[src/rtl/main_ram_arbiter_pkg.sv]
// Shared definitions for the main RAM arbiter and its requesters:
// bus widths, port ids, starvation limit default and bus payload types.
package main_ram_arbiter_pkg;

  localparam int unsigned ADDR_W              = 15;
  localparam int unsigned DATA_W              = 32;
  localparam int unsigned BSEL_W              = 4;
  localparam int unsigned STARVE_LIMIT_DEFAULT = 15;

  typedef enum logic [1:0] {
    PORT_P0 = 2'd0,
    PORT_P1 = 2'd1,
    PORT_P2 = 2'd2
  } port_id_e;

  // One RAM access as presented on the registered RAM bus
  typedef struct packed {
    logic [ADDR_W-1:0] addr;
    logic [DATA_W-1:0] wrdata;
    logic [BSEL_W-1:0] wrbytesel;
    logic              write;
  } ram_cmd_t;

  // Read-return tracking tag carried down the valid pipeline
  typedef struct packed {
    logic     read;
    port_id_e port;
  } rd_tag_t;

endpackage

[src/rtl/main_ram_arbiter.sv]
// Three-port single-RAM arbiter: display port p0 has priority with a starvation
// override, p1/p2 share round-robin; one access per cycle, reads return at N+2.
module main_ram_arbiter
  import main_ram_arbiter_pkg::*;
#(
  parameter int unsigned STARVE_LIMIT = STARVE_LIMIT_DEFAULT
) (
  input  logic              clk,
  input  logic              rst_n,

  input  logic              p0_req,
  input  logic [ADDR_W-1:0] p0_addr,
  output logic              p0_ack,
  output logic              p0_rddata_valid,

  input  logic              p1_req,
  input  logic [ADDR_W-1:0] p1_addr,
  input  logic [DATA_W-1:0] p1_wrdata,
  input  logic [BSEL_W-1:0] p1_wrbytesel,
  input  logic              p1_write,
  output logic              p1_ack,
  output logic              p1_rddata_valid,

  input  logic              p2_req,
  input  logic [ADDR_W-1:0] p2_addr,
  input  logic [DATA_W-1:0] p2_wrdata,
  input  logic [BSEL_W-1:0] p2_wrbytesel,
  input  logic              p2_write,
  output logic              p2_ack,
  output logic              p2_rddata_valid,

  output logic [DATA_W-1:0] rddata,

  output logic [ADDR_W-1:0] ram_addr,
  output logic [DATA_W-1:0] ram_wrdata,
  output logic [BSEL_W-1:0] ram_wrbytesel,
  output logic              ram_write,
  input  logic [DATA_W-1:0] ram_rddata
);

  localparam int unsigned CNT_RAW = $clog2(STARVE_LIMIT + 1);
  localparam int unsigned CNT_W   = (CNT_RAW > 4) ? CNT_RAW : 4;
  localparam logic        RR_P1   = 1'b0;
  localparam logic        RR_P2   = 1'b1;

  logic [CNT_W-1:0] starve_cnt;
  logic             rr_last;
  rd_tag_t          tag_s1;

  logic     p12_req;
  logic     starve_hit;
  logic     rr_pick_p2;
  logic     grant_vld;
  port_id_e grant_port;
  ram_cmd_t cmd;

  // Grant decision; held off entirely while in reset
  always_comb begin
    grant_vld  = 1'b0;
    grant_port = PORT_P0;
    p12_req    = p1_req | p2_req;
    starve_hit = (starve_cnt == CNT_W'(STARVE_LIMIT));
    rr_pick_p2 = p2_req && (!p1_req || (rr_last == RR_P1));
    if (rst_n) begin
      if (p0_req && !(starve_hit && p12_req)) begin
        grant_vld  = 1'b1;
        grant_port = PORT_P0;
      end else if (p12_req) begin
        grant_vld  = 1'b1;
        grant_port = rr_pick_p2 ? PORT_P2 : PORT_P1;
      end
    end
  end

  assign p0_ack = grant_vld && (grant_port == PORT_P0);
  assign p1_ack = grant_vld && (grant_port == PORT_P1);
  assign p2_ack = grant_vld && (grant_port == PORT_P2);
  assign rddata = ram_rddata;

  // Command mux; the display port is read-only and leaves write data untouched
  always_comb begin
    cmd = '0;
    unique case (grant_port)
      PORT_P0: begin
        cmd.addr      = p0_addr;
        cmd.wrdata    = ram_wrdata;
        cmd.wrbytesel = '0;
        cmd.write     = 1'b0;
      end
      PORT_P1: begin
        cmd.addr      = p1_addr;
        cmd.wrdata    = p1_wrdata;
        cmd.wrbytesel = p1_wrbytesel;
        cmd.write     = p1_write;
      end
      PORT_P2: begin
        cmd.addr      = p2_addr;
        cmd.wrdata    = p2_wrdata;
        cmd.wrbytesel = p2_wrbytesel;
        cmd.write     = p2_write;
      end
      default: cmd = '0;
    endcase
  end

  always_ff @(posedge clk or negedge rst_n) begin
    if (!rst_n) begin
      ram_addr        <= '0;
      ram_wrdata      <= '0;
      ram_wrbytesel   <= '0;
      ram_write       <= 1'b0;
      starve_cnt      <= '0;
      rr_last         <= RR_P2;
      tag_s1          <= '0;
      p0_rddata_valid <= 1'b0;
      p1_rddata_valid <= 1'b0;
      p2_rddata_valid <= 1'b0;
    end else begin
      if (grant_vld) begin
        ram_addr      <= cmd.addr;
        ram_wrdata    <= cmd.wrdata;
        ram_wrbytesel <= cmd.wrbytesel;
        ram_write     <= cmd.write;
      end else begin
        ram_wrbytesel <= '0;
        ram_write     <= 1'b0;
      end

      // Counts p0 wins while p1/p2 wait; any other outcome breaks the run
      if (grant_vld && (grant_port == PORT_P0) && p12_req) begin
        starve_cnt <= starve_cnt + CNT_W'(1);
      end else begin
        starve_cnt <= '0;
      end

      if (grant_vld && (grant_port != PORT_P0)) begin
        rr_last <= (grant_port == PORT_P2) ? RR_P2 : RR_P1;
      end

      tag_s1.read     <= grant_vld && !cmd.write;
      tag_s1.port     <= grant_port;
      p0_rddata_valid <= tag_s1.read && (tag_s1.port == PORT_P0);
      p1_rddata_valid <= tag_s1.read && (tag_s1.port == PORT_P1);
      p2_rddata_valid <= tag_s1.read && (tag_s1.port == PORT_P2);
    end
  end

endmodule

[config.mk]
export PLATFORM = ihp-sg13g2
export DESIGN_NAME = main_ram_arbiter
export DESIGN_NICKNAME = d
export VERILOG_FILES = /design/src/rtl/main_ram_arbiter_pkg.sv /design/src/rtl/main_ram_arbiter.sv
export SDC_FILE = /design/constraint.sdc
export NUM_CORES = 1
export LEC_CHECK = 0
export ABC_AREA = 1
export BUFFER_PORTS_ARGS = -buffer_cell sg13g2_buf_4
export CAP_MARGIN = 20
export CORE_MARGIN = 30
export CORE_UTILIZATION = 45
export CTS_BUF_LIST = sg13g2_buf_4
export CTS_CLUSTER_DIAMETER = 80
export CTS_CLUSTER_SIZE = 4
export DETAILED_ROUTE_END_ITERATION = 8
export PLACE_DENSITY = 0.84
export RECOVER_POWER = 100
export SYNTH_ARGS = -nofsm -noshare
export SYNTH_HDL_FRONTEND = slang
export SYNTH_SLANG_ARGS = --single-unit
[constraint.sdc]
create_clock -name clk -period 1.3 [get_ports clk]
set_input_delay 0.26 -clock clk [delete_from_list [all_inputs] [get_ports clk]]
set_output_delay 0.26 -clock clk [all_outputs]
set_load 0.01 [all_outputs]
==> results of run 1 <==
worst max-delay path by stage:
stage | slack, ns | from | end
after floorplan | 0.15 | p1_req | p1_ack
after global placement | 0.02 | p1_req | ram_wrdata[29]
after detailed placement | -0.04 | p1_req | ram_wrdata[22]
after CTS | -0.04 | starve_cnt[1] | p1_ack
after global routing | -0.11 | starve_cnt[0] | p1_ack
final | -0.03 | starve_cnt[0] | p1_ack
where the power goes:
part,switching [µW],internal [µW],total (µW)
Combinational,408,603,1010
Clock,454,476,931
Sequential,92.6,2910,3010
through the flow:
step	hold slack, ns	instance area, µm²
6_report	0.153	9280
5_1_grt	0.110	9280
4_1_cts	0.135	9080
3_5_place_dp	0.250	8540
3_3_place_gp	0.244	8530
2_1_floorplan	0.235	5870
layout make-up:
cell class / instances / share of cell area
clock buffer: 17 / 0.0266
inverter: 16 / 0.0102
timing repair buffer: 267 / 0.381
sequential: 63 / 0.333
clock inverter: 1 / 0.000587
multi-input combinational: 268 / 0.249
synthesized netlist by cell type:
cell type,count,share of area
nand2_1,138,0.17
dfrbpq_1,63,0.53
buf_1,42,0.052
nand3_1,41,0.063
nor2b_1,20,0.031
inv_1,16,0.015
nand4_1,15,0.028
nor2_1,11,0.014
nand2b_1,9,0.014
a21oi_1,8,0.012
buf_2,8,0.012
nor2b_2,8,0.017
nor3_1,5,0.0077
o21ai_1,5,0.0077
buf_8,3,0.012
nand2_2,2,0.0037
nor2_2,2,0.0037
a21oi_2,1,0.0025
a22oi_1,1,0.0018
and3_1,1,0.0022
buf_4,1,0.0025
or2_1,1,0.0015
kinds of logic after synthesis:
logic type             Yosys count  synth area share
flip-flops                      63             0.526
AND/OR/NAND/NOR                253             0.356
AO/OA/AOI/OAI                   15            0.0244
buffers and inverters           70            0.0936
state kept, by name, summed over array words and instances (netlist names):
name / count
p0_rddata_valid: 1
p1_rddata_valid: 1
p2_rddata_valid: 1
ram_addr: 15
ram_wrbytesel: 4
ram_wrdata: 32
ram_write: 1
rr_last: 1
starve_cnt: 4
tag_s1: 3
metal layers:
metal,vias to the layer above,part of all wire,track usage
Metal2,1560,0.55,0.221
Metal4,0,0.034,0.00334
Metal1,1763,-,-
Metal5,-,0,0
Metal3,135,0.42,0.134
timing repair:
action / 4_1_cts / 5_1_grt
endpoints found under the setup margin: 2 / 56
cloned: 0 / 0
pin swaps: 4 / 6
setup buffers: 34 / 7
gates resized for setup: 6 / 38
endpoints found under the hold margin: 0 / 0
critical path, delay by kind of cell (launching register included):
family / cells / cell delay (ns)
AND/OR/NAND/NOR: 6 / 0.44
flip-flops: 1 / 0.20
buffers and inverters: 2 / 0.17
==> summary.txt, run 1 <==
status = finished, violations left
failing checks = max-fanout violations, negative setup slack
RSZ-0062 raised after global routing = yes
startpoint of the worst hold path = p1_wrbytesel[3]
Routed WL = 19.7 mm
Hold Path Class = in2reg
Non-Filler Instances = 632
Tot Pwr = 4950 µW
Ys Warns = 1
Metal2 WL = 10.8 mm
placed cell count = 582
Critical R2R Capture = ram_wrdata[12]
clock root buffer = buf_4
Initial Util = 0.455
Cell Area, Synth = 0.00587 mm²
most common cell after layout, fill and taps aside = buf_4
Tapcells = 0
Hold Path Sink = ram_wrbytesel[3]
Antenna Diode Count = 0
Reg2Reg Depth = 13
CTS tree = done
DR vias = 3,458
worst vdd ir = 9.36 mV
Clock transition at path regs = 0.04 ns
Worst-Skew Late Latency = 0.28 ns
final worst-path cycle share = 1.03
worst slew pin tran = 0.285 ns
element type at the critical path end = output pin
Avg WL per Cell = 31.2 µm
clock skew = 0.00875 ns
gpl congestion = 0.599
layout cell share with drive strength beyond 1 = 0.418
Core Rows = 30
Die Y = 174 µm
TritonRoute pass-1 iters = 4
Port-buffer cells = 181
Setup TNS = -0.0328 ns
most used cell along the critical path = nand2_2
Worst slew margin = 0.886
cells after synthesis = 401
pre-CTS WS = -0.0444 ns
critical path's slowest cell = dfrbpq_2
# hold bufs at CTS = 0
post-DP HPWL = 16.0 mm
hold path cells = 3
CP Cell Sequence = nand2_2 > nor2b_2 > nand2_2 > nand2_2 > nand3_1 > nor2_2 > buf_8 > buf_8
Avg Inst Size Synth = 14.6 µm²
via/cell ratio = 5.47
initial DRC count = 183
register area share after synthesis = 0.526
Final Hold Viols = 0
MaxCap Viol Count = 0
critical path data required time = 1.04 ns
core area = 0.0129 mm²
Fillers = 613
Crit path arrival time = 1.07 ns
drt drc = 0
area occupied by multi-input gates = 0.00231 mm²
die width = 174 µm
power density cells = 533 mW/mm²
most frequent cells in the layout = 202 x buf_4, 131 x nand2_1, 60 x dfrbpq_1, 54 x buf_1, 41 x nand3_1
final setup vio count = 1
Finished Core Util = 0.719
largest stage delay on the critical path = 0.20 ns
GRT Residual Overflow = 0
FF-to-FF Start = starve_cnt[0]
initial antenna violation count = 0
CTS Buf Count = 17
post-route minimum period = 1.33 ns
DR WL Metal4 = 676 µm
IO Count = 246
Critical Path Start Type = register
largest net degree at the start of global routing = 17
highest clock rate = 0.750 GHz
Synth Net Count = 557
area delta synth->final = 58.0%
leakage power = 0.309 µW
CP Class = reg2out
clock sink count = 63
total track usage = 0.0869
vias in the first global route = 3,675
Antenna Nets Post-Route = 0
first-pass GRT wire length = 28.5 mm
Metal3 routed WL = 8.28 mm
layout net count = 789
register area = 0.00309 mm²
synth unique cells = 22
Worst R2R Setup Slack = 0.01 ns
max-fanout violation count = 1
clock buffer depth = 2
Setup WS post-layout = -0.0328 ns
Seq cells post-synth = 63
Die Area = 0.0304 mm²
Clock H-tree levels = 4
fin. max-slew vios = 0
CP Max Fanout = 3
Note: power is estimated with default switching activity, not from simulation.
==> run 2, diff against run 1 <==
- ABC_AREA: 1 -> unset
- CORE_UTILIZATION: 45 -> 44
- PLACE_DENSITY: 0.84 -> 0.83
- TNS_END_PERCENT: unset -> 5
==> summary.txt, run 2 <==
via/cell ratio = 5.72
clock skew = 0.00563 ns
synth cell count leaders = 96 x nand3_1, 63 x dfrbpq_1, 54 x buf_1, 34 x nand2_1, 31 x a22oi_1
Setup WS post-layout = -0.107 ns
CP Max Fanout = 3
clock root buffer = buf_4
RSZ-0062 raised after global routing = yes
Die Area = 0.0301 mm²
Final Hold Viols = 0
layout net count = 723
core area = 0.0124 mm²
top_reg_cell synth = dfrbpq_1
largest net degree at the start of global routing = 17
first-pass GRT wire length = 26.4 mm
cells after synthesis = 355
leakage power = 0.321 µW
IO Count = 246
critical path data required time = 1.04 ns
Routed WL = 17.9 mm
status = finished, violations left
CP Class = reg2out
worst slew pin tran = 0.223 ns
fin. max-slew vios = 0
CTS Buf Count = 17
initial antenna violation count = 0
Hold Path Class = in2reg
Worst-Skew Late Latency = 0.28 ns
Core Rows = 29
Clock transition at path regs = 0.04 ns
layout cell share with drive strength beyond 1 = 0.311
Avg WL per Cell = 31.7 µm
Worst slew margin = 0.911
clock buffer depth = 2
worst hold slack = 0.148 ns
initial DRC count = 141
total track usage = 0.0798
drt drc = 0
gpl congestion = 0.586
Crit path arrival time = 1.15 ns
pre-CTS WS = -0.00837 ns
final worst-path cycle share = 1.08
CTS tree = done
element type at the critical path end = output pin
die width = 173 µm
Seq cells post-synth = 63
MaxCap Viol Count = 0
area delta synth->final = 48.4%
hold path cells = 2
Placed Area = 0.00839 mm²
Ys Warns = 1
FF-to-FF Start = starve_cnt[2]
Regs by FF count = ram_wrdata (32), ram_addr (15)
Worst Setup SP = starve_cnt[2]
final setup vio count = 3
clock sink count = 63
most common cell after layout, fill and taps aside = buf_4
top-count cell post-synth = nand3_1
Clock H-tree levels = 4
failing checks = max-fanout violations, negative setup slack
startpoint of the worst hold path = p2_write
vias in the first global route = 3,532
Critical R2R Capture = ram_addr[2]
Antenna Nets Post-Route = 0
most frequent cells in the layout = 144 x buf_4, 96 x nand3_1, 96 x buf_1, 61 x dfrbpq_1, 34 x nand2_1
post-route minimum period = 1.41 ns
max-fanout violation count = 1
Critical Path Start Type = register
Initial Util = 0.458
Antenna Diode Count = 0
register area share after synthesis = 0.546
Hold Path Sink = tag_s1[2]
DR vias = 3,240
Tot Pwr = 4760 µW
Synth Net Count = 511
Largest register FFs = 32
Reg2Reg Depth = 8
highest clock rate = 0.711 GHz
TritonRoute pass-1 iters = 4
GRT Residual Overflow = 0
Synth area leader = dfrbpq_1
Cell Area, Synth = 0.00566 mm²
Port-buffer cells = 181
Tapcells = 0
Avg Inst Size Synth = 15.9 µm²
final instance area = 0.00839 mm²
post-DP HPWL = 15.4 mm
synth unique cells = 22
Die Y = 173 µm
top cells by area, synth = dfrbpq_1 55%, nand3_1 15%, buf_1 6.9%
Worst R2R Setup Slack = 0.03 ns
Most flops, register = ram_wrdata
area share of the largest cell type after synthesis = 0.546
power density cells = 567 mW/mm²
worst vdd ir = 7.10 mV
-- run 2: logic make-up (layout without fill, tap and decap cells) --
kind of cell	Yosys count	in the layout	synth area share
flops	63	63	0.546
compound gates	60	60	0.113
buf+inv	81	292	0.107
xor+xnor	2	2	0.00513
simple gates	149	149	0.229
-- run 2: worst max-delay path, stage by stage, from the launching register on --
cell and delay, ns:
dfrbpq_2 0.20, nand4_1 0.14, a221oi_1 0.22, buf_2 0.13
and2_2 0.11, buf_8 0.08
-- run 2: through the flow --
step | instances | utilization | TNS (ns)
4_1_cts | 566 | 0.706 | -0.178
3_5_place_dp | 541 | 0.679 | -0.00837
3_3_place_gp | 541 | 0.679 | 0
5_1_grt | 566 | 0.679 | -1.67
2_1_floorplan | 355 | - | 0
6_report | 566 | 0.679 | -0.209
-- run 2: routing by layer --
metal,routed length (µm),GRT usage
Metal5,3,0
Metal4,670,0.00334
Metal3,7630,0.122
Metal2,9640,0.203
-- run 2: where the power goes --
part | total [µW] | internal, µW | switching [µW]
registers | 3010 | 2930 | 80.4
clock network | 909 | 476 | 433
logic | 840 | 434 | 406
total | 4760 | 3840 | 920
-- run 2: final cells by class --
cell class | count | area (µm²)
clock buffers | 17 | 247
multi-input cells | 211 | 1970
clock inverters | 1 | 5.44
fillers | 590 | 3970
repair buffers | 254 | 2980
inverters | 20 | 109
flip-flops and latches | 63 | 3090
-- run 2: repair_timing --
action | in CTS | in global routing
pin swaps | 4 | 7
hold buffers | 0 | 0
resized for setup | 11 | 17
hold endpoints to repair | 0 | 0
endpoints found under the setup margin | 4 | 50
setup buffers | 7 | 0
-- run 2: worst max path at each step --
stage / to / slack, ns / depth (start not counted)
6_report: p2_ack / -0.11 / 5
3_3_place_gp: ram_wrdata[14] / 0.08 / 6
3_5_place_dp: ram_wrdata[10] / -0.008 / 6
2_1_floorplan: ram_wrdata[21] / 0.09 / 8
4_1_cts: p2_ack / -0.1 / 5
5_1_grt: p2_ack / -0.18 / 5
==> run 3, diff against run 2 <==
- ABC_AREA: unset -> 1
- CORE_UTILIZATION: 44 -> 45
- PLACE_DENSITY: 0.83 -> 0.84
==> summary.txt, run 3 (synthesis results as in run 1) <==
first-pass GRT wire length = 28.3 mm
worst vdd ir = 8.72 mV
clock skew = 0.00839 ns
pre-CTS WS = -0.0444 ns
area delta synth->final = 55.1%
element type at the critical path end = output pin
Clock transition at path regs = 0.04 ns
clock root buffer = buf_4
initial DRC count = 147
CTS Buf Count = 17
initial antenna violation count = 0
vias in the first global route = 3,649
CTS tree = done
failing checks = max-fanout violations, negative setup slack
gpl congestion = 0.599
Antenna Diode Count = 0
power density cells = 540 mW/mm²
post-DP HPWL = 16.0 mm
Metal3 routed WL = 8.16 mm
layout cell share with drive strength beyond 1 = 0.401
Worst-Skew Late Latency = 0.28 ns
most common cell after layout, fill and taps aside = buf_4
crit path buf inv count = 2
DR WL Metal4 = 734 µm
Placed Area = 0.00854 mm²
Crit path arrival time = 1.06 ns
CP Cell Sequence = nand2_2 > nor2b_2 > nand2_2 > nand2_2 > nand3_1 > nor2_2 > buf_8 > buf_8
Initial Util = 0.455
leakage power = 0.317 µW
DR vias = 3,460
TritonRoute pass-1 iters = 4
clock buffer depth = 2
Port-buffer cells = 181
clock sink count = 63
GRT Residual Overflow = 0
largest stage delay on the critical path = 0.20 ns
RSZ-0062 raised after global routing = yes
critical path's slowest cell = dfrbpq_2
die width = 174 µm
Tapcells = 0
Hold Path Class = in2reg
via/cell ratio = 5.50
total track usage = 0.0860
critical path data required time = 1.04 ns
IO Count = 246
most used cell along the critical path = nand2_2
core area = 0.0129 mm²
drt drc = 0
Die Y = 174 µm
Clock H-tree levels = 4
Worst slew margin = 0.886
Final Hold Viols = 0
Setup WS post-layout = -0.0206 ns
layout net count = 786
worst hold slack = 0.152 ns
status = finished, violations left
Die Area = 0.0304 mm²
worst slew pin tran = 0.285 ns
Antenna Nets Post-Route = 0
final instance area = 0.00911 mm²
fin. max-slew vios = 0
Metal2 WL = 10.3 mm
placed cell count = 582
Critical Path Start Type = register
most frequent cells in the layout = 201 x buf_4, 136 x nand2_1, 60 x dfrbpq_1, 55 x buf_1, 41 x nand3_1
Regs by FF count = ram_wrdata (32), ram_addr (15)
max-fanout violation count = 1
final setup vio count = 1
Avg WL per Cell = 30.6 µm
Most flops, register = ram_wrdata
CP Max Fanout = 3
Routed WL = 19.2 mm
final worst-path cycle share = 1.02
CP Class = reg2out
Non-Filler Instances = 629
post-route minimum period = 1.32 ns
Worst path top cell family by delay = simple AND/OR/NAND/NOR gates
largest net degree at the start of global routing = 17
MaxCap Viol Count = 0
Core Rows = 30
Largest register FFs = 32
highest clock rate = 0.757 GHz
## run 3: changes by cell type in the layout (fill, tap and decap cells not counted), sizes merged, moves of 7 or more
cell	before	now
buf	269	281
nand2b	2	9
a22oi	31	1
a21oi	18	9
nor2	2	13
nor2b	1	28
nand4	1	15
nand2	34	140
nand3	96	41
## run 3: report_power, final
part	internal [µW]	switching, µW
Sequential	2910	91.9
Combinational	583	395
Clock	477	454
Total	3970	941
## run 3: area by class of cell
| cell class | count | area [µm²] |
|---|---|---|
| inverter | 16 | 96.2 |
| multi-input combinational | 268 | 2270 |
| fill | 618 | 3790 |
| clock inverter | 1 | 5.44 |
| clock buffer | 17 | 247 |
| sequential | 63 | 3090 |
| timing repair buffer | 264 | 3400 |
## run 3: timing repair
item                       4_1_cts  5_1_grt
cloned                           0        0
setup endpoints to repair        2       54
pin swaps                        3        4
setup buffers                   31        6
hold buffers                     0        0
resized for setup                6       20
## run 3: final timing paths
path                                       from               end  slack, ns  depth (start not counted)
worst max-delay path              starve_cnt[0]            p1_ack      -0.02                          8
max in group asynchronous                 rst_n      ram_addr[11]       0.49                          5
worst min-delay path            p1_wrbytesel[3]  ram_wrbytesel[3]       0.15                          3
worst max register to register    starve_cnt[0]     starve_cnt[3]       0.05                         14
worst min register to register        tag_s1[1]   p0_rddata_valid       0.27                          1
min in group asynchronous                 rst_n     ram_wrdata[8]       0.30                          2
## run 3: metrics by stage
step,util,power (µW),TNS (ns)
floorplan,-,3350,0
global route,0.706,5130,-1.03
CTS,0.701,4930,-0.0995
global placement,0.661,3970,0
detailed placement,0.662,4000,-0.382
finish,0.706,4920,-0.0206
## run 3: tightest hold or removal path, cell delays in order
cell and delay, ns:
buf_4 0.06, nand2_1 0.03, o21ai_1 0.04
## run 3: routing by layer
layer   vias up  share of wire  GRT usage
Metal3      134           0.42      0.132
Metal2     1567           0.54      0.218
Metal5        -              0          0
Metal1     1759              -          -
Metal4        0          0.038    0.00334
